**src/rtl/alu_pkg.sv**
```systemverilog
// Shared definitions for the ALU writeback slice.
// Holds the datapath widths, the status flag bit positions and the packed
// entry type that travels through the writeback skid FIFO.
package alu_pkg;

    localparam int unsigned DATA_W = 8;
    localparam int unsigned FLAG_W = 4;
    localparam int unsigned NREG   = 8;
    localparam int unsigned ADDR_W = 3;

    // Flag bit positions within a status word {V,C,S,Z}.
    localparam int unsigned FLAG_Z = 0;
    localparam int unsigned FLAG_S = 1;
    localparam int unsigned FLAG_C = 2;
    localparam int unsigned FLAG_V = 3;

    typedef struct packed {
        logic              flag_we;
        logic [ADDR_W-1:0] rd;
        logic [FLAG_W-1:0] flags;
        logic [DATA_W-1:0] result;
    } wb_entry_t;

endpackage

```
**src/rtl/alu_writeback_if.sv**
```systemverilog
// ALU-to-writeback result handshake.
// Signals: valid/ready handshake, result, flags, rd (destination index),
// flag_we (update status register on commit).
// master: ALU side (drives valid and payload); slave: writeback side (drives ready).
interface alu_writeback_if;
    import alu_pkg::*;

    logic              valid;
    logic              ready;
    logic [DATA_W-1:0] result;
    logic [FLAG_W-1:0] flags;
    logic [ADDR_W-1:0] rd;
    logic              flag_we;

    modport master (
        output valid, result, flags, rd, flag_we,
        input  ready
    );

    modport slave (
        input  valid, result, flags, rd, flag_we,
        output ready
    );

endinterface

```
**src/rtl/wb_fifo2.sv**
```systemverilog
// Two-entry FIFO for writeback entries.
// Ports: clk, rst (async, active-high), push/push_data, pop, count (0..2),
// slot0 (head, oldest) and slot1 (second entry, valid when count == 2).
// The caller must only push when count != 2 and only pop when count != 0.
module wb_fifo2
    import alu_pkg::*;
(
    input  logic      clk,
    input  logic      rst,
    input  logic      push,
    input  wb_entry_t push_data,
    input  logic      pop,
    output logic [1:0] count,
    output wb_entry_t slot0,
    output wb_entry_t slot1
);

    wb_entry_t  slots_q [2];
    wb_entry_t  slots_d [2];
    logic [1:0] count_q, count_d;
    logic [1:0] wr_pos;

    // Shift organisation: slot 0 is always the head, so a pop moves slot 1
    // down and a simultaneous push lands behind whatever remains.
    always_comb begin
        slots_d[0] = slots_q[0];
        slots_d[1] = slots_q[1];
        wr_pos     = count_q - {1'b0, pop};
        if (pop) begin
            slots_d[0] = slots_q[1];
        end
        if (push) begin
            slots_d[wr_pos[0]] = push_data;
        end
        count_d = count_q + {1'b0, push} - {1'b0, pop};
    end

    always_ff @(posedge clk or posedge rst) begin
        if (rst) begin
            slots_q[0] <= '0;
            slots_q[1] <= '0;
            count_q    <= 2'd0;
        end else begin
            slots_q[0] <= slots_d[0];
            slots_q[1] <= slots_d[1];
            count_q    <= count_d;
        end
    end

    assign count = count_q;
    assign slot0 = slots_q[0];
    assign slot1 = slots_q[1];

endmodule

```
**src/rtl/alu_writeback.sv**
```systemverilog
// Writeback stage behind the 8-bit ADD/SUB datapath.
// Accepts results over in_bus (alu_writeback_if.slave), buffers up to two in
// a skid FIFO and commits one per cycle (unless wb_stall) into an 8x8 register
// file and the status register.
// Ports: clk, rst (async, active-high), in_bus, wb_stall, clr_v,
// rd_addr_a/b -> rd_data_a/b (forwarded reads), status_reg, wb_commit,
// wb_commit_rd, pending (FIFO occupancy).
// Macro STICKY_V_EN: makes status bit V sticky until cleared by clr_v.
module alu_writeback
    import alu_pkg::*;
(
    input  logic              clk,
    input  logic              rst,
    alu_writeback_if.slave    in_bus,
    input  logic              wb_stall,
    input  logic              clr_v,
    input  logic [ADDR_W-1:0] rd_addr_a,
    input  logic [ADDR_W-1:0] rd_addr_b,
    output logic [DATA_W-1:0] rd_data_a,
    output logic [DATA_W-1:0] rd_data_b,
    output logic [FLAG_W-1:0] status_reg,
    output logic              wb_commit,
    output logic [ADDR_W-1:0] wb_commit_rd,
    output logic [1:0]        pending
);

    logic [1:0]        count;
    wb_entry_t         slot0, slot1, push_data;
    logic              push, pop;
    logic [DATA_W-1:0] regs_q [NREG];
    logic [FLAG_W-1:0] status_q, status_d;
    logic              commit_q;
    logic [ADDR_W-1:0] commit_rd_q;

    // Ready depends only on registered occupancy (and reset), never on stall.
    assign in_bus.ready = !rst && (count != 2'd2);
    assign push         = in_bus.valid && in_bus.ready;
    assign pop          = (count != 2'd0) && !wb_stall;

    always_comb begin
        push_data         = '0;
        push_data.result  = in_bus.result;
        push_data.flags   = in_bus.flags;
        push_data.rd      = in_bus.rd;
        push_data.flag_we = in_bus.flag_we;
    end

    wb_fifo2 u_fifo (
        .clk       (clk),
        .rst       (rst),
        .push      (push),
        .push_data (push_data),
        .pop       (pop),
        .count     (count),
        .slot0     (slot0),
        .slot1     (slot1)
    );

    // Youngest matching pending entry wins, so slot1 is checked last.
    always_comb begin
        rd_data_a = regs_q[rd_addr_a];
        if (count != 2'd0 && slot0.rd == rd_addr_a) rd_data_a = slot0.result;
        if (count == 2'd2 && slot1.rd == rd_addr_a) rd_data_a = slot1.result;
        rd_data_b = regs_q[rd_addr_b];
        if (count != 2'd0 && slot0.rd == rd_addr_b) rd_data_b = slot0.result;
        if (count == 2'd2 && slot1.rd == rd_addr_b) rd_data_b = slot1.result;
    end

`ifdef STICKY_V_EN
    // A committing V=1 overrides a simultaneous clear.
    always_comb begin
        status_d = status_q;
        if (clr_v) status_d[FLAG_V] = 1'b0;
        if (pop && slot0.flag_we) begin
            status_d[FLAG_V-1:0] = slot0.flags[FLAG_V-1:0];
            status_d[FLAG_V]     = status_d[FLAG_V] | slot0.flags[FLAG_V];
        end
    end
`else
    logic unused_clr_v;
    assign unused_clr_v = clr_v;

    always_comb begin
        status_d = status_q;
        if (pop && slot0.flag_we) status_d = slot0.flags;
    end
`endif

    always_ff @(posedge clk or posedge rst) begin
        if (rst) begin
            for (int i = 0; i < NREG; i++) regs_q[i] <= '0;
            status_q    <= '0;
            commit_q    <= 1'b0;
            commit_rd_q <= '0;
        end else begin
            if (pop) begin
                regs_q[slot0.rd] <= slot0.result;
                commit_rd_q      <= slot0.rd;
            end
            status_q <= status_d;
            commit_q <= pop;
        end
    end

    assign status_reg   = status_q;
    assign wb_commit    = commit_q;
    assign wb_commit_rd = commit_rd_q;
    assign pending      = count;

endmodule

```
**src/flat_wrapper.sv**
```systemverilog
// flat-port wrapper written by rule: the top's interface ports become plain ports
module alu_writeback_flat import alu_pkg::*;
  (clk, rst, wb_stall, clr_v, rd_addr_a, rd_addr_b, rd_data_a, rd_data_b, status_reg, wb_commit, wb_commit_rd, pending, in_bus_valid, in_bus_result, in_bus_flags, in_bus_rd, in_bus_flag_we, in_bus_ready);
  alu_writeback_if in_bus_i ();
  input  logic clk;
  input  logic rst;
  input  logic wb_stall;
  input  logic clr_v;
  input  logic [ADDR_W-1:0] rd_addr_a;
  input  logic [ADDR_W-1:0] rd_addr_b;
  output logic [DATA_W-1:0] rd_data_a;
  output logic [DATA_W-1:0] rd_data_b;
  output logic [FLAG_W-1:0] status_reg;
  output logic wb_commit;
  output logic [ADDR_W-1:0] wb_commit_rd;
  output logic [1:0] pending;
  input wire logic [$bits(in_bus_i.valid)-1:0] in_bus_valid;
  input wire logic [$bits(in_bus_i.result)-1:0] in_bus_result;
  input wire logic [$bits(in_bus_i.flags)-1:0] in_bus_flags;
  input wire logic [$bits(in_bus_i.rd)-1:0] in_bus_rd;
  input wire logic [$bits(in_bus_i.flag_we)-1:0] in_bus_flag_we;
  output wire logic [$bits(in_bus_i.ready)-1:0] in_bus_ready;
  assign in_bus_i.valid = in_bus_valid;
  assign in_bus_i.result = in_bus_result;
  assign in_bus_i.flags = in_bus_flags;
  assign in_bus_i.rd = in_bus_rd;
  assign in_bus_i.flag_we = in_bus_flag_we;
  assign in_bus_ready = in_bus_i.ready;
  alu_writeback u_core (.clk(clk), .rst(rst), .in_bus(in_bus_i), .wb_stall(wb_stall), .clr_v(clr_v), .rd_addr_a(rd_addr_a), .rd_addr_b(rd_addr_b), .rd_data_a(rd_data_a), .rd_data_b(rd_data_b), .status_reg(status_reg), .wb_commit(wb_commit), .wb_commit_rd(wb_commit_rd), .pending(pending));
endmodule
```
**config.mk**
```make
export PLATFORM = ihp-sg13g2
export DESIGN_NAME = alu_writeback_flat
export DESIGN_NICKNAME = d
export VERILOG_FILES = /design/src/rtl/alu_pkg.sv /design/src/rtl/alu_writeback_if.sv /design/src/rtl/wb_fifo2.sv /design/src/rtl/alu_writeback.sv /design/src/flat_wrapper.sv
export SDC_FILE = /design/constraint.sdc
export NUM_CORES = 1
export LEC_CHECK = 0
export BUFFER_PORTS_ARGS = -buffer_cell sg13g2_buf_2
export CAP_MARGIN = 10
export CORE_MARGIN = 20
export CORE_UTILIZATION = 35
export DETAILED_ROUTE_END_ITERATION = 12
export GPL_TIMING_DRIVEN = 0
export SLEW_MARGIN = 20
export SYNTH_ARGS = -nofsm -noshare
export SYNTH_HDL_FRONTEND = slang
export SYNTH_SLANG_ARGS = --single-unit
export TNS_END_PERCENT = 10
```
**constraint.sdc**
```tcl
create_clock -name clk -period 2.06 [get_ports clk]
set_input_delay 0.103 -clock clk [delete_from_list [all_inputs] [get_ports clk]]
set_output_delay 0.103 -clock clk [all_outputs]
set_load 0.05 [all_outputs]
```
**ihp-sg13g2_excerpts/config.mk**
```make
# Excerpt of ihp-sg13g2/config.mk
# A value set with ?= is a default, which the design's own settings replace.
export DONT_USE_CELLS += \
sg13g2_lgcp_1 \
sg13g2_sighold \
sg13g2_slgcp_1 \
sg13g2_dfrbp_2
export IO_PLACER_V ?= Metal2
export IO_PLACER_H ?= Metal3
export CORE_MARGIN ?= 17.5
export PLACE_DENSITY ?= 0.65
export MIN_ROUTING_LAYER    ?= Metal2
export MAX_ROUTING_LAYER    ?= Metal5
```
**ihp-sg13g2_excerpts/tech.lef**
```lef
# Excerpt of ihp-sg13g2/lef/sg13g2_tech.lef
LAYER Metal1
  TYPE ROUTING ;
  DIRECTION HORIZONTAL ;
  PITCH 0.42 ;
  WIDTH 0.16 ;
END Metal1
LAYER Metal2
  TYPE ROUTING ;
  DIRECTION VERTICAL ;
  PITCH 0.48 ;
  WIDTH 0.20 ;
END Metal2
LAYER Metal3
  TYPE ROUTING ;
  DIRECTION HORIZONTAL ;
  PITCH 0.42 ;
  WIDTH 0.20 ;
END Metal3
LAYER Metal4
  TYPE ROUTING ;
  DIRECTION VERTICAL ;
  PITCH 0.48 ;
  WIDTH 0.20 ;
END Metal4
LAYER Metal5
  TYPE ROUTING ;
  DIRECTION HORIZONTAL ;
  PITCH 0.42 ;
  WIDTH 0.20 ;
END Metal5
# Excerpt of ihp-sg13g2/lef/sg13g2_stdcell.lef
SITE CoreSite
  CLASS CORE ;
  SIZE 0.48 BY 3.78 ;
END CoreSite
```
**ihp-sg13g2_excerpts/setRC.tcl**
```tcl
# Excerpt of ihp-sg13g2/setRC.tcl
# kohm/um and pF/um, for estimates until the routed wires are extracted.
set_layer_rc -layer Metal2 -resistance 2.53519E-03 -capacitance 1.69121E-04
set_layer_rc -layer Metal3 -resistance 1.54329E-03 -capacitance 1.82832E-04
set_layer_rc -layer Metal4 -resistance 6.31424E-04 -capacitance 1.66454E-04
set_layer_rc -layer Metal5 -resistance 6.84051E-04 -capacitance 8.57431E-05
set_wire_rc -signal -resistance 2.07259E-03 -capacitance 1.73072E-04
set_wire_rc -clock -resistance 2.48603E-03 -capacitance 1.44812E-04
```
**ihp-sg13g2_excerpts/cells.lib**
```liberty
/* Excerpt of the cell library that the flow read, with its values unchanged. It holds, for a
   selection of cell families, the type with the most instances after synthesis (run 1). Some cells
   of the worst setup path after synthesis (run 1) are included. Delay tables are given for some
   arcs of that path. Of an arc's conditions, only those that set its delay on the path are kept.
   Everything else is left out. */
/* ihp-sg13g2/lib/sg13g2_stdcell_typ_1p20V_25C.lib */
library (sg13g2_stdcell_typ_1p20V_25C) {
  delay_model : table_lookup;
  capacitive_load_unit (1,pf);
  leakage_power_unit : "1pW";
  time_unit : "1ns";
  voltage_unit : "1V";
  nom_temperature : 25;
  nom_voltage : 1.2;
  operating_conditions (sg13g2_stdcell_typ_1p20V_25C) {
    process : 1;
    temperature : 25;
    voltage : 1.2;
  }
  lu_table_template (TIMING_DELAY_7x7ds1) {
    variable_1 : input_net_transition;
    variable_2 : total_output_net_capacitance;
  }
  cell (sg13g2_buf_4) {
    area : 14.5152;
    cell_leakage_power : 337.354;
    pin (X) {
      direction : "output";
      function : "A";
      max_capacitance : 1.2;
    }
    pin (A) {
      direction : "input";
      capacitance : 0.00370215;
    }
  }
  cell (sg13g2_dfrbpq_1) {
    area : 48.9888;
    cell_leakage_power : 510.516;
    pin (Q) {
      direction : "output";
      function : "IQ";
      max_capacitance : 0.3;
      timing () {
        related_pin : "CLK";
        timing_sense : non_unate;
        timing_type : rising_edge;
        cell_rise (TIMING_DELAY_7x7ds1) {
          index_1 ("0.0186, 0.0966, 0.174, 0.3294, 0.6408, 1.263, 2.5074");
          index_2 ("0.001, 0.0234, 0.039, 0.0648, 0.108, 0.18, 0.3");
          values ( \
            "0.156312, 0.221556, 0.264872, 0.336742, 0.456284, 0.655461, 0.98727", \
            "0.193883, 0.259702, 0.303134, 0.374646, 0.494267, 0.693571, 1.02603", \
            "0.219552, 0.28525, 0.328671, 0.400172, 0.519756, 0.718981, 1.05283", \
            "0.258003, 0.323679, 0.367198, 0.438686, 0.558207, 0.75734, 1.0894", \
            "0.313349, 0.378983, 0.422406, 0.494019, 0.613563, 0.812697, 1.14462", \
            "0.389671, 0.455303, 0.498808, 0.570266, 0.689911, 0.889149, 1.22102", \
            "0.492522, 0.55849, 0.601935, 0.673454, 0.793027, 0.992345, 1.32417" \
          );
        }
      }
    }
    pin (CLK) {
      direction : "input";
      capacitance : 0.00276968;
    }
    pin (D) {
      direction : "input";
      capacitance : 0.00141962;
    }
    pin (RESET_B) {
      direction : "input";
      capacitance : 0.00508666;
    }
    ff (IQ,IQN) {
      clear : "RESET_B'";
      clocked_on : "CLK";
      next_state : "D";
    }
  }
  cell (sg13g2_mux2_1) {
    area : 18.144;
    cell_leakage_power : 246.339;
    pin (X) {
      direction : "output";
      function : "(!S*A0)+(S*A1)";
      max_capacitance : 0.3;
      timing () {
        related_pin : "S";
        timing_sense : negative_unate;
        timing_type : combinational;
        when : "(A0 * !A1)";
        cell_fall (TIMING_DELAY_7x7ds1) {
          index_1 ("0.0186, 0.0966, 0.174, 0.3294, 0.6408, 1.263, 2.5074");
          index_2 ("0.001, 0.0234, 0.039, 0.0648, 0.108, 0.18, 0.3");
          values ( \
            "0.138607, 0.204684, 0.240811, 0.299048, 0.395457, 0.555442, 0.821987", \
            "0.171992, 0.237997, 0.274246, 0.332492, 0.428918, 0.58914, 0.855724", \
            "0.193266, 0.259153, 0.295551, 0.353757, 0.450214, 0.610351, 0.876965", \
            "0.223782, 0.289763, 0.326061, 0.384371, 0.480781, 0.640974, 0.90745", \
            "0.268417, 0.334422, 0.370815, 0.429111, 0.525507, 0.685743, 0.952196", \
            "0.330238, 0.396961, 0.433315, 0.491585, 0.588106, 0.748273, 1.01484", \
            "0.412935, 0.481315, 0.517845, 0.576458, 0.672935, 0.833431, 1.0999" \
          );
        }
      }
    }
    pin (A0) {
      direction : "input";
      capacitance : 0.00278055;
    }
    pin (A1) {
      direction : "input";
      capacitance : 0.00288461;
    }
    pin (S) {
      direction : "input";
      capacitance : 0.00505031;
    }
  }
  cell (sg13g2_nor2_1) {
    area : 7.2576;
    cell_leakage_power : 82.9235;
    pin (Y) {
      direction : "output";
      function : "!(A+B)";
      max_capacitance : 0.3;
    }
    pin (A) {
      direction : "input";
      capacitance : 0.00304068;
    }
    pin (B) {
      direction : "input";
      capacitance : 0.00291906;
    }
  }
  cell (sg13g2_xnor2_1) {
    area : 14.5152;
    cell_leakage_power : 194.767;
    pin (Y) {
      direction : "output";
      function : "!(A^B)";
      max_capacitance : 0.3;
    }
    pin (A) {
      direction : "input";
      capacitance : 0.00562179;
    }
    pin (B) {
      direction : "input";
      capacitance : 0.00508831;
    }
  }
}
```
After elaboration in Yosys (flattened, before gate mapping)

Index checks and enable logic that the tools add are counted.

$add $sub $neg: 3
Order comparisons: 6
Equality and inequality tests: 6
Mux-type cells: 18
Bitwise gates (word level): 4
Reductions and logical operators: 13

Operators by type and width:

| kind                 | number |
|---|---|
| $mux W8              | 9 |
| $bwmux W64           | 1 |
| $bmux W8 S3          | 2 |
| $bwmux W32           | 1 |
| $mux W16             | 2 |
| $mux W32             | 1 |
| $demux W8 S3         | 1 |
| $demux W16 S1        | 1 |
| $eq A3 B3 Y1         | 4 |
| $ge A4 B4 Y1 const B | 3 |
| $not A3 Y4           | 3 |
| $logic_and A1 B1 Y1  | 10 |
| $lt A4 B1 Y1 const B | 1 |
| $add A2 B1 Y2        | 1 |
| $eq A2 B2 Y1 const B | 1 |
| $ge A2 B2 Y1 const B | 1 |
| $logic_not A1 Y1     | 2 |
| $lt A2 B1 Y1 const B | 1 |
| $ne A2 B2 Y1 const B | 1 |
| $not A1 Y2           | 1 |
| $reduce_bool A2 Y1   | 1 |
| $sub A2 B1 Y2        | 1 |
| $sub A1 B1 Y1        | 1 |

Flip-flop bits (word level): 106
Input bits: 27
Output and inout port bits: 27

Depth between registers and ports, before layout

Gate-level depths: netlist (run 1).

Depth after elaboration: 10
Depth in mapped cells: 7

Cells and area by module

A second synthesis (run 1) with hierarchy kept.

Cell total of the unflattened synthesis: 432
Area total of the unflattened synthesis: 11,405.3 um^2

By module, submodules not included:

| module        | instances | cells an instance | area an instance (um^2) | sequential area each (um^2) |
|---|---|---|---|---|
| alu_writeback | 1         | 297               | 8,237.4                 | 3,527.2 |
| wb_fifo2      | 1         | 135               | 3,167.9                 | 1,665.6 |

Least setup slack after synthesis (run 1)

OpenSTA, ideal clock, no wires.

Path type: reg-to-output
Start point: reg u_core.u_fifo.count_q[0] (netlist: u_core.u_fifo.count[0])
End point: out rd_data_a[0]
Arrival: 1.171 ns
Data required time: 1.957 ns
Slack: 0.786 ns
Cell stages (with the launch flop): 6
Cell sequence: dfrbpq_1 > nor2_2 > nor4_2 > buf_4 > mux2_1 > mux2_1

Cells in the longest elaborated chain, start to end: 4
Elaborated cells between the ends (all ways): 6
Those cells by class: eq/ne (1); mux (2); reduce/logical (3)

Ends and longest elaborated chain:

| item                     | RTL line            | RTL |
|---|---|---|
| start: declaration       | wb_fifo2.sv:20      | `logic [1:0] count_q, count_d;` |
| start signal: assignment | wb_fifo2.sv:46      | `count_q <= count_d;` |
| $reduce_bool A2 Y1       | alu_writeback.sv:62 | `if (count != 2'd0 && slot0.rd == rd_addr_a) rd_data_a = slot0.result;` |
| $logic_and A1 B1 Y1      | alu_writeback.sv:62 |  |
| $mux W8                  | alu_writeback.sv:62 |  |
| $mux W8 *                | alu_writeback.sv:63 | `if (count == 2'd2 && slot1.rd == rd_addr_a) rd_data_a = slot1.result;` |
| end: declaration         | flat_wrapper.sv:11  | `output logic [DATA_W-1:0] rd_data_a;` |

Every way passes the cells marked *; elsewhere a longest branch is shown, timed or not.

Final worst setup path (run 1)

Start point: in rd_addr_a[0]
End point: out rd_data_a[0]

Cells in the longest elaborated chain, start to end: 6
Elaborated cells between the ends (all ways): 10
Those cells by class: eq/ne (2); mux (5); bitwise (1); reduce/logical (2)

Ends and longest elaborated chain:

| item                                       | RTL line            | RTL |
|---|---|---|
| start: declaration                         | flat_wrapper.sv:9   | `input logic [ADDR_W-1:0] rd_addr_a;` |
| $not A3 Y4 (implied by the code)           | alu_writeback.sv:61 | `rd_data_a = regs_q[rd_addr_a];` |
| $bmux W8 S3                                | alu_writeback.sv:61 |  |
| $mux W8 (implied by the code) (2 in a row) | alu_writeback.sv:61 |  |
| $mux W8                                    | alu_writeback.sv:62 |  |
| $mux W8 *                                  | alu_writeback.sv:63 |  |

Every way passes the cells marked *; elsewhere a longest branch is shown, timed or not. The select of a mux whose other input is x is not followed.

Use of the excerpt's cells after synthesis (run 1)

Instances and area:

| library cell     | number | area of all instances (um^2) |
|---|---|---|
| mux2_1           | 156    | 2,830.5 |
| dfrbpq_1         | 106    | 5,192.8 |
| buf_4            | 15     | 217.7 |
| xnor2_1          | 6      | 87.1 |
| nor2_1           | 6      | 43.5 |
| other types (23) | 106    | 2,391.4 |
| total            | 395    | 10,763.0 |

Worst setup path after synthesis (run 1), arc by arc

OpenSTA, ideal clock, no wires.

Path type: reg-to-output
Clock arrival at the launching flip-flop: 0.0000 ns

Arc by arc:

| library cell | pins     | transitions  | input transition (ns) | load capacitance (pF) | cell delay (ns) | arrival at the output (ns) |
|---|---|---|---|---|---|---|
| dfrbpq_1     | CLK to Q | rise to rise | 0.0000                | 0.0708                | 0.3442          | 0.3442 |
| nor2_2       | B to Y   | rise to fall | 0.2929                | 0.0191                | 0.1256          | 0.4698 |
| nor4_2       | A to Y   | fall to rise | 0.0908                | 0.0039                | 0.1519          | 0.6217 |
| buf_4        | A to X   | rise to rise | 0.0983                | 0.0408                | 0.1462          | 0.7680 |
| mux2_1       | S to X   | rise to fall | 0.0592                | 0.0028                | 0.1614          | 0.9294 |
| mux2_1       | A1 to X  | fall to fall | 0.0365                | 0.0500                | 0.2417          | 1.1711 |

Arrival: 1.1711 ns
Data required time: 1.9570 ns
Slack: 0.7859 ns

==> results of run 1 <==
-- report_power, final --
| group | switching (mW) | internal (mW) | total (mW) |
|---|---|---|---|
| Sequential | 0.408 | 4.05 | 4.46 |
| Clock | 0.619 | 1.17 | 1.79 |
| Combinational | 1.24 | 1.48 | 2.73 |
-- layout make-up --
type / count / area [um2]
inverters: 4 / 52.6
multi-input cells: 244 / 4800
fillers: 1707 / 17300
clock buffers: 17 / 749
flip-flops and latches: 106 / 5190
clock inverters: 6 / 32.7
plain buffers: 41 / 722
repair buffers: 105 / 985
-- worst max-delay path, stage by stage --
cell	delay [ps]
buf_8	60
buf_2	240
buf_16	140
buf_1	350
mux4_1	350
mux2_1	120
mux2_1	120
mux2_1	120
buf_2	140
-- metrics by stage --
stage          area, um2  TNS, ps  worst slack, ps  utilization  cells
2_1_floorplan      10800        0              786            -    395
3_3_place_gp       11200        0              359        0.376    442
4_1_cts            12500        0              194        0.421    523
5_1_grt            12500        0              105        0.421    523
3_5_place_dp       11500    -31.4            -13.3        0.386    485
6_report           12500        0              201        0.421    523
-- logic make-up after synthesis --
kind of cell | Yosys count | synth area share
xor gates and xnor gates | 12 | 0.0162
buffers and inverters | 45 | 0.0718
DFF | 106 | 0.482
muxes | 198 | 0.395
AOI/OAI and AO/OA | 5 | 0.00421
and+or+nand+nor | 29 | 0.0305
-- worst max path at each step --
stage	startpoint	endpoint
after floorplan	u_core.u_fifo.count[0]	rd_data_a[0]
after global placement	rst	u_core.u_fifo.slot0[1]
after detailed placement	rd_addr_a[0]	rd_data_a[0]
after CTS	rd_addr_a[0]	rd_data_a[0]
after global routing	rd_addr_a[0]	rd_data_a[0]
final	rd_addr_a[0]	rd_data_a[0]
-- repair_timing --
item,4_1_cts,5_1_grt
hold buffers,15,0
endpoints found under the hold margin,29,0
setup endpoints to repair,4,0
resized for setup,1,0
-- Yosys cell counts --
| library cell | count | area share |
|---|---|---|
| buf_4 | 15 | 0.020 |
| dfrbpq_1 | 106 | 0.48 |
| nor4_2 | 3 | 0.0061 |
| xnor2_1 | 6 | 0.0081 |
| xor2_1 | 6 | 0.0081 |
| and3_1 | 1 | 0.0012 |
| mux4_1 | 32 | 0.11 |
| mux2_1 | 156 | 0.26 |
| mux2_2 | 10 | 0.019 |
| buf_2 | 3 | 0.0025 |
| inv_16 | 1 | 0.0032 |
| a21oi_1 | 1 | 0.00084 |
| o21ai_1 | 4 | 0.0034 |
| nand2_1 | 4 | 0.0027 |
| and2_1 | 1 | 0.00084 |
| or2_1 | 1 | 0.00084 |
| nor2_2 | 1 | 0.0010 |
| buf_16 | 3 | 0.013 |
| nor2b_2 | 2 | 0.0024 |
| nand3b_1 | 1 | 0.0012 |
| nand2b_1 | 3 | 0.0025 |
| inv_1 | 3 | 0.0015 |
| buf_1 | 8 | 0.0054 |
| nor2_1 | 6 | 0.0040 |
| nor3_2 | 3 | 0.0046 |
| or3_1 | 1 | 0.0012 |
| buf_8 | 12 | 0.026 |
| nand4_1 | 2 | 0.0020 |
-- metal layers --
layer,GRT usage,wire [um]
Metal2,0.155,11700
Metal5,0,0
Metal3,0.108,9980
Metal4,0.00134,230
==> metrics.md, run 1 <==
| Metric | Value |
|---|---|
| Outcome | `finished with violations` |
| Failing checks | `max-fanout violations` |
| Power density over the cells | `716 nW/um2` |
| Full die area | `46400 um2` |
| DP Wirelength | `16000 um` |
| Worst slew margin | `0.824` |
| Starting DRT DRC Count | `107` |
| Synth Warn # | `1` |
| Most frequent cells in the layout | `mux2_1 (156), dfrbpq_1 (106), buf_2 (51), buf_1 (50), mux4_1 (32)` |
| Distinct cell type count after synthesis | `28` |
| Fmax | `538 MHz` |
| Cts bufs inserted | `17` |
| CTS HTree Levels | `4` |
| Core Area | `29800 um2` |
| Skew final | `4.46 ps` |
| Std-Cell Rows | `45` |
| Synthesized area | `10800 um2` |
| Final Max Slew Viols | `0` |
| Ant diodes | `0` |
| R2r setup slk | `300 ps` |
| Req. time, crit path | `1960 ps` |
| WHS Path Cells | `2` |
| Die span in x | `215 um` |
| DRT Pass-1 Iters | `4` |
| Placer Congestion | `0.477` |
| Least-Margin Pin Slew | `442 ps` |
| Final #Nets | `546` |
| Syn Nets | `422` |
| Max reg flops | `64` |
| Lkg Pwr | `1180 nW` |
| Design Power | `8.97 mW` |
| Worst skew pair latency | `300 ps` |
| First-pass GRT wire length | `32300 um` |
| Syn_area_per_cell | `27.2 um2` |
| Detail Route Antenna Nets | `0` |
| TritonCTS clock tree | `built` |
| Via-to-Cell Ratio | `6.90` |
| Worst setup path class | `in -> out` |
| Arrival @ worst endpoint | `1760 ps` |
| CP max FO | `8` |
| Worst min path class | `in -> reg` |
| Vias in the first global route | `4075` |
| Pin count of the biggest net entering global routing | `17` |
| Ports | `54` |
| Reg2Reg Depth | `9` |
| Total gr overflow | `0` |
| Tmin final | `1860 ps` |
| Worst R2R End | `u_core.u_fifo.slot0[12]` |
| Final period util | `0.903` |
| Worst setup EP type | `output pin` |
| Hold Fails Final Rpt | `0` |
| Register area share after synthesis | `0.482` |
| # Taps | `0` |
| Port buffer count | `47` |
| Synth Instances | `395` |
| Initial antenna violation count | `0` |
| Starting Density | `0.361` |
| HP Start | `in_bus_result[7]` |
| Ratio of cells with drive above 1 in the final layout | `0.228` |
| Peak supply drop | `6320 uV` |
| Post-CTS setup buffers | `0` |
| Via Count | `3608` |
| Pins over their fanout limit | `1` |
| WHS Endpoint | `u_core.u_fifo.slot1[7]` |
| Largest register by flop count | `u_core.regs_q` |
| Die Ht | `215 um` |
| DR WL/cell | `41.8 um` |
| Unrepaired setup endpoints after global routing | `no` |
| Root Driver | `buf_8` |
| Routed Wire Length | `21900 um` |
| Critical Path Source Type | `primary input` |
| Final-report setup violation count | `0` |
| Sink Count | `106` |
| Synthesis-stage register bit count | `106` |
| Total Routing Usage GR | `0.0648` |
| CTS Buffer Depth | `2` |
| Clk slew on worst S/H paths | `30 ps` |
| Min Hold Slack | `22.0 ps` |
| Most common cell after layout, fill and taps aside | `mux2_1` |
| Drc violations | `0` |
| Area Growth Syn to Fin | `16.4%` |
| MaxCap Viol Count | `0` |
| Worst R2R Start | `u_core.u_fifo.count[0]` |
Power figures use the tool's default switching activity.
==> run 2: changes to the inputs <==
Settings changed: PLACE_DENSITY set to 0.56, SETUP_SLACK_MARGIN set to 0.5.
==> run 2 against run 1 <==
Effect of this change: largest cell class unchanged; largest power group unchanged; via count increased by 0.91%; core utilization increased by 0.69 points; the run still ends with max-fanout violations unresolved; flip-flop and latch count unchanged; cell count increased by 0.38%; sequential power about the same; highest routed layer unchanged.
==> metrics.md, run 2 (synthesized netlist as in run 1, its figures left out) <==
| Metric | Value |
|---|---|
| CTS Buffer Depth | `2 (unchanged)` |
| TritonCTS clock tree | `built` |
| GRT Max-Usage Layer | `Metal2` |
| Worst skew pair latency | `300 ps (about the same)` |
| Max reg flops | `64 (unchanged)` |
| Final Max Slew Viols | `0 (unchanged)` |
| Die Ht | `215 um (unchanged)` |
| Clk slew on worst S/H paths | `30 ps (about the same)` |
| Core Area | `29800 um2 (unchanged)` |
| Total Routing Usage GR | `0.0681 (+0.00326)` |
| Area of the multi-input gates | `4800 um2 (about the same)` |
| Logic pwr share | `0.318 (+0.014)` |
| # Taps | `0 (unchanged)` |
| Std-Cell Rows | `45 (unchanged)` |
| DR WL/cell | `43.4 um (+3.6%)` |
| Pin count of the biggest net entering global routing | `17 (unchanged)` |
| Final period util | `0.789 (-0.113)` |
| Cell Area, Placed | `11500 um2 (unchanged)` |
| Most frequent cells in the layout | `mux2_1 (154), dfrbpq_1 (105), buf_2 (46), buf_1 (42), mux4_1 (32)` |
| Full die area | `46400 um2 (unchanged)` |
| Grt Metal4 use | `0 (-0.00134)` |
| Power density over the cells | `720 nW/um2 (+0.57%)` |
| Starting DRT DRC Count | `121 (+13%)` |
| Skew final | `7.38 ps (+2.91 ps)` |
| Ratio of cells with drive above 1 in the final layout | `0.251 (+0.0239)` |
| Drc violations | `0 (unchanged)` |
| Peak supply drop | `8090 uV (+28%)` |
| Initial antenna violation count | `0 (unchanged)` |
| Worst setup EP type | `output pin` |
| Total gr overflow | `0 (unchanged)` |
| Final-report setup violation count | `0 (unchanged)` |
| Via Count | `3641 (+0.91%)` |
| Final Util | `0.427 (+0.00688)` |
| Most common cell after layout, fill and taps aside | `mux2_1` |
| Least-Margin Pin Slew | `426 ps (-16.2 ps)` |
| Req. time, crit path | `1960 ps (about the same)` |
| Sink Count | `106 (unchanged)` |
| Critical Path Source Type | `flip-flop` |
| Ant diodes | `0 (unchanged)` |
| DP Wirelength | `16500 um (+2.6%)` |
| FF+latch area | `5190 um2 (about the same)` |
| Fill cells | `1692 (-0.88%)` |
| Fmax | `615 MHz (+14%)` |
| DRT Pass-1 Iters | `4 (unchanged)` |
| Placer Congestion | `0.482 (+0.99%)` |
| Lkg Pwr | `1180 nW (-0.55%)` |
| Starting Density | `0.361 (unchanged)` |
| MaxCap Viol Count | `0 (unchanged)` |
| Metal3 Usage GRT | `0.120 (+0.0126)` |
| Die span in x | `215 um (unchanged)` |
| Design Power | `9.17 mW (+2.2%)` |
| Worst setup path class | `reg -> out` |
| Final instance area | `12700 um2 (+1.6%)` |
| Clock power share | `0.195 (-0.005)` |
| Routed Wire Length | `22800 um (+4.0%)` |
| Tmin final | `1630 ps (-233 ps)` |
| Sw frac | `0.252 (-0.00125)` |
| Pins over their fanout limit | `1 (unchanged)` |
| Cts bufs inserted | `17 (unchanged)` |
| First-pass GRT wire length | `33600 um (+4.0%)` |
| Reg power frac | `0.487 (-0.010)` |
| Port buffer count | `47 (unchanged)` |
| Arrival @ worst endpoint | `1520 ps (-240 ps)` |
| Ports | `54 (unchanged)` |
| Switching power | `2.31 mW (+1.7%)` |
| Unrepaired setup endpoints after global routing | `yes` |
| Detail Route Antenna Nets | `0 (unchanged)` |
| CP max FO | `8 (unchanged)` |
| Hold Fails Final Rpt | `0 (unchanged)` |
| CTS HTree Levels | `4 (unchanged)` |
| Via-to-Cell Ratio | `6.94 (+0.53%)` |
| Outcome | `finished with violations` |
| Root Driver | `buf_8` |
| Area Growth Syn to Fin | `18.3%` |
| Vias in the first global route | `4108 (+0.81%)` |
| HP Start | `in_bus_result[4]` |
| P_int | `6.86 mW (+2.4%)` |
| Grt Metal2 use | `0.155 (unchanged)` |
| Final #Nets | `548 (+0.37%)` |
| Worst slew margin | `0.830 (+0.00646)` |
| Largest register by flop count | `u_core.regs_q` |
| Worst R2R Start | `u_core.u_fifo.count[0]` |
| Critical Path Source | `u_core.u_fifo.slot0[13]` |
| Worst min path class | `in -> reg` |
| Failing checks | `max-fanout violations` |
run 2: cell count changes in the layout (fill, tap and decap cells not counted), sizes merged:
cell / previous run / this run
buf: 148 / 150
run 2: layout make-up:
| class | instances | area share |
|---|---|---|
| inverter | 4 | 0.00413 |
| buffer | 41 | 0.0581 |
| multi-input combinational | 244 | 0.377 |
| timing repair buffer | 107 | 0.0916 |
| clock inverter | 6 | 0.00256 |
| sequential | 106 | 0.408 |
| clock buffer | 17 | 0.0588 |
run 2: routing by layer:
metal / routed length (um) / vias to the layer above
Metal3: 11300 / 31
Metal5: 0 / -
Metal2: 11300 / 1774
Metal1: - / 1836
Metal4: 115 / 0
run 2: what timing repair did:
action | 4_1_cts | 5_1_grt
cloned | 0 | 0
endpoints found under the hold margin | 29 | 0
hold buffers | 15 | 0
pin swaps | 1 | 2
setup endpoints to repair | 30 | 30
gates resized for setup | 23 | 14
setup buffers | 2 | 0
run 2: worst paths after layout:
| kind | slack [ps] | depth (start not counted) | end |
|---|---|---|---|
| min reg2reg | 310 | 2 | u_core.wb_commit_rd[0] |
| max | 430 | 8 | rd_data_a[2] |
| min in group asynchronous | 230 | 3 | u_core.u_fifo.slot1[7] |
| min | 20 | 2 | u_core.u_fifo.slot0[4] |
| max in group asynchronous | 1080 | 6 | u_core.regs_q[26] |
| max reg2reg | 510 | 9 | u_core.u_fifo.slot0[1] |
run 2: power by group through the flow:
| stage | Sequential [mW] | Clock [mW] | Combinational, mW |
|---|---|---|---|
| floorplan | 4.47 | 0 | 2.02 |
| global placement | 4.46 | 0 | 2.64 |
| detailed placement | 4.49 | 0 | 2.73 |
| CTS | 4.47 | 1.81 | 2.87 |
| global route | 4.55 | 1.88 | 3.11 |
| finish | 4.47 | 1.79 | 2.92 |
run 2: per-stage QoR:
stage	TNS (ps)	cells	hold slack (ps)	setup WS, ps
after global routing	0	525	18.0	360
after detailed placement	-379	485	304	-62.9
final	0	525	24.0	434
after CTS	0	525	21.5	375
after floorplan	0	395	232	786
after global placement	0	442	297	340
run 2: critical path: stages, from the launching register on:
cell,delay (ps)
dfrbpq_2,180
buf_8,70
buf_8,80
xor2_1,110
nor4_2,200
buf_8,160
mux2_1,170
mux2_2,150
buf_8,100
==> run 3: changes to the inputs <==
Settings changed: ABC_AREA set to 1, PLACE_DENSITY 0.56 to 0.54.
Clock period 2.06 ns to 1.5 ns, I/O delays scaled along.
==> run 3 against run 2 <==
Effect of this change: the flow still finishes with violations (max-fanout violations); hold slack improved by 55 ps; clock-buffer cell count stayed put; register-to-register slack worse by 340 ps; cell count grew 91%; flip-flop and latch count is the same; non-clock buffer count up 67; power up 44%; combinational power rose by 55%; design area increased by 18%; core utilization increased by 5.9 points; critical endpoint is now rd_data_a[4]; largest power group unchanged.
==> metrics.md, run 3 <==
| Metric | Value |
|---|---|
| Root Driver | `buf_8` |
| DR WL/cell | `31.8 um (-27%)` |
| Final instance area | `15000 um2 (+18%)` |
| DRT Metal2 WL | `15600 um (+38%)` |
| CP top delay family | `buffers and inverters` |
| Reg2Reg Depth | `15 (+6)` |
| Via-to-Cell Ratio | `6.12 (-12%)` |
| WHS Endpoint | `u_core.u_fifo.count[1]` |
| CP peak stage delay | `190 ps (about the same)` |
| Worst slew margin | `0.854 (+0.0235)` |
| Worst R2R End | `u_core.u_fifo.slot0[1]` |
| Least-Margin Pin Slew | `367 ps (-58.9 ps)` |
| Worst setup EP type | `output pin` |
| Critical Path Source Type | `flip-flop` |
| TritonCTS clock tree | `built` |
| Skew final | `6.73 ps (-0.647 ps)` |
| CTS Buffer Depth | `2 (unchanged)` |
| Worst setup margin | `30.2 ps (-404 ps)` |
| Vias in the first global route | `6102 (+49%)` |
| Via Count | `6146 (+69%)` |
| Synthesized area | `11100 um2 (+3.0%)` |
| First-pass GRT wire length | `45800 um (+36%)` |
| Buffering stage count on the worst path with inverters included | `4 (unchanged)` |
| Area Growth Syn to Fin | `35.6%` |
| Full die area | `47500 um2 (+2.5%)` |
| Placer Congestion | `0.506 (+4.9%)` |
| Largest register by flop count | `u_core.regs_q` |
| Clk slew on worst S/H paths | `30 ps (about the same)` |
| Synthesis-stage register bit count | `106 (unchanged)` |
| Power density over the cells | `879 nW/um2 (+22%)` |
| Die span in x | `218 um (+1.2%)` |
| Lkg Pwr | `1100 nW (-6.3%)` |
| Fmax | `680 MHz` |
| Total Routing Usage GR | `0.0879 (+0.0198)` |
| Most used cell, CP | `buf_8` |
| Syn_area_per_cell | `13.7 um2 (-50%)` |
| Final-report setup violation count | `0 (unchanged)` |
| Most common cell after layout, fill and taps aside | `nand2_1` |
| Final Util | `0.487 (+0.0594)` |
| Starting Density | `0.359 (-0.00211)` |
| Failing checks | `max-fanout violations` |
| WHS Path Cells | `4 (+2)` |
| Peak supply drop | `54400 uV (+570%)` |
| Synth Warn # | `1 (unchanged)` |
| Dominant synthesized flop cell | `dfrbpq_1` |
| Arrival @ worst endpoint | `1390 ps (-130 ps)` |
| Synth Instances | `809 (+100%)` |
| Ports | `54 (unchanged)` |
| Detail Route Antenna Nets | `0 (unchanged)` |
| Hold Fails Final Rpt | `0 (unchanged)` |
| Worst skew pair latency | `300 ps (about the same)` |
| Die Ht | `218 um (+1.2%)` |
| Worst min path class | `in -> reg` |
| Worst R2R Start | `u_core.u_fifo.count[1]` |
| Core Area | `30900 um2 (+3.6%)` |
| Sink Count | `106 (unchanged)` |
| Port buffer count | `50 (+6.4%)` |
| Total gr overflow | `0 (unchanged)` |
| Cell Area, Placed | `12100 um2 (+5.1%)` |
| Std-Cell Rows | `46 (+2.2%)` |
| CP max FO | `8 (unchanged)` |
| Crit-path slowest cell | `dfrbpq_1` |
| Max reg flops | `64 (unchanged)` |
| Outcome | `finished with violations` |
| Pin count of the biggest net entering global routing | `17 (unchanged)` |
| Final Max Slew Viols | `0 (unchanged)` |
| Largest cells by area after synthesis | `dfrbpq_1 (47%), nand2_1 (17%), nand3_1 (11%), o21ai_1 (5.6%), nor2_1 (4.3%)` |
| Ant diodes | `0 (unchanged)` |
| Pre-CTS setup slack | `-254 ps (-191 ps)` |
| Req. time, crit path | `1420 ps (-540 ps)` |
| HP Start | `in_bus_valid` |
| Starting DRT DRC Count | `389 (+220%)` |
| Area leader, netlist | `dfrbpq_1` |
| DR WL Metal4 | `1270 um (+1000%)` |
| MaxCap Viol Count | `0 (unchanged)` |
| Final #Nets | `1027 (+87%)` |
| Routed Wire Length | `31900 um (+40%)` |
| Pins over their fanout limit | `1 (unchanged)` |
| Ratio of cells with drive above 1 in the final layout | `0.253 (+0.00156)` |
| Initial antenna violation count | `0 (unchanged)` |
| Commonest cells in the netlist | `nand2_1 (261), nand3_1 (134), dfrbpq_1 (106), o21ai_1 (69), nor2_1 (66)` |
| Most frequent cells in the layout | `nand2_1 (216), nand3_1 (134), dfrbpq_1 (102), o21ai_1 (69), buf_1 (68)` |
| Worst setup path class | `reg -> out` |
| Drc violations | `0 (unchanged)` |
| Distinct cell type count after synthesis | `22 (-21%)` |
| Fill cells | `1832 (+8.3%)` |
| Cts bufs inserted | `17 (unchanged)` |
| Register area share after synthesis | `0.468 (-0.0141)` |
| DP Wirelength | `24100 um (+47%)` |
| Tmin final | `1470 ps` |
| # Taps | `0 (unchanged)` |
| Unrepaired setup endpoints after global routing | `yes` |
| CTS HTree Levels | `4 (unchanged)` |
| R2r setup slk | `170 ps (-340 ps)` |
| Count leader, synth | `nand2_1` |
| Syn Nets | `836 (+98%)` |
| Yosys top cell area share | `0.468 (-0.0141)` |
| Final period util | `0.980` |
| DR WL Metal3 | `15000 um (+32%)` |
| CP cell instances | `buf_8, xor2_1, nor2_2, nand2_2, buf_8, buf_16, nand3_1, a21oi_2, buf_8` |
| DRT Pass-1 Iters | `4 (unchanged)` |
-- run 3: cell count changes after synthesis, sizes merged, moves of 6 or more --
| cell | delta |
|---|---|
| nand2 | +269 |
| mux2 | -149 |
| nand3 | +134 |
| nor2 | +67 |
| o21ai | +65 |
| inv | +51 |
| mux4 | -32 |
| a21oi | +12 |
| nand2b | +6 |
-- run 3: through the flow --
stage | setup TNS [ps] | power, mW | std cells | hold WS, ps
after floorplan | 0 | 8.31 | 809 | 174
after global placement | 0 | 9.47 | 859 | 255
after detailed placement | -3180 | 9.62 | 925 | 267
after CTS | 0 | 12.7 | 987 | -41.4
after global routing | -238 | 13.8 | 1004 | 54.2
final | 0 | 13.2 | 1004 | 79.0
-- run 3: worst max-delay path by stage --
stage | from | to | slack [ps] | cells past startpoint
global placement | u_core.u_fifo.slot0[14] | rd_data_b[5] | 150 | 10
floorplan | u_core.u_fifo.count[0] | u_core.u_fifo.slot0[12] | 280 | 9
detailed placement | rd_addr_b[0] | rd_data_b[1] | -250 | 12
CTS | u_core.u_fifo.slot0[13] | rd_data_b[5] | 40 | 10
global route | u_core.u_fifo.count[1] | rd_data_a[2] | -40 | 11
finish | u_core.u_fifo.slot0[13] | rd_data_a[4] | 30 | 9
-- run 3: worst min-delay path: stages --
cell	delay (ps)
buf_2	60
nand2_2	50
buf_1	100
a21oi_1	70
-- run 3: final cells by class --
type                    count  area (um2)  area share
plain buffers              43         686      0.0456
clock buffers              17         749      0.0498
clock inverters             6        32.7     0.00217
inverters                  55         354      0.0235
multi-input cells         605        5390       0.359
flip-flops and latches    106        5200       0.346
repair buffers            172        2620       0.174
-- run 3: power breakdown --
group          internal, mW  switching (mW)  total [mW]
clock network          1.61           0.864        2.47
registers              5.54           0.681        6.22
logic                  1.98            2.53        4.52
total                  9.13            4.08        13.2
-- run 3: logic make-up after synthesis --
| logic type | count (synthesis) | share of synthesized area |
|---|---|---|
| AND/OR/NAND/NOR | 499 | 0.358 |
| flip-flops | 106 | 0.468 |
| buffers and inverters | 98 | 0.0697 |
| AO/OA/AOI/OAI | 83 | 0.0682 |
| multiplexers | 17 | 0.0278 |
| XOR/XNOR | 6 | 0.00785 |
-- run 3: layer usage --
metal	part of all wire	vias to the layer above	GRT usage
Metal1	-	3092	-
Metal2	0.49	2833	0.204
Metal3	0.47	213	0.153
Metal4	0.040	8	0.0000925
Metal5	0.0024	-	0
-- run 3: repair_timing --
| item | CTS | global route |
|---|---|---|
| gates resized for setup | 104 | 141 |
| endpoints found under the setup margin | 116 | 121 |
| pin swaps | 25 | 37 |
| hold endpoints to repair | 34 | 0 |
| setup buffers | 22 | 17 |
| hold buffers | 17 | 0 |
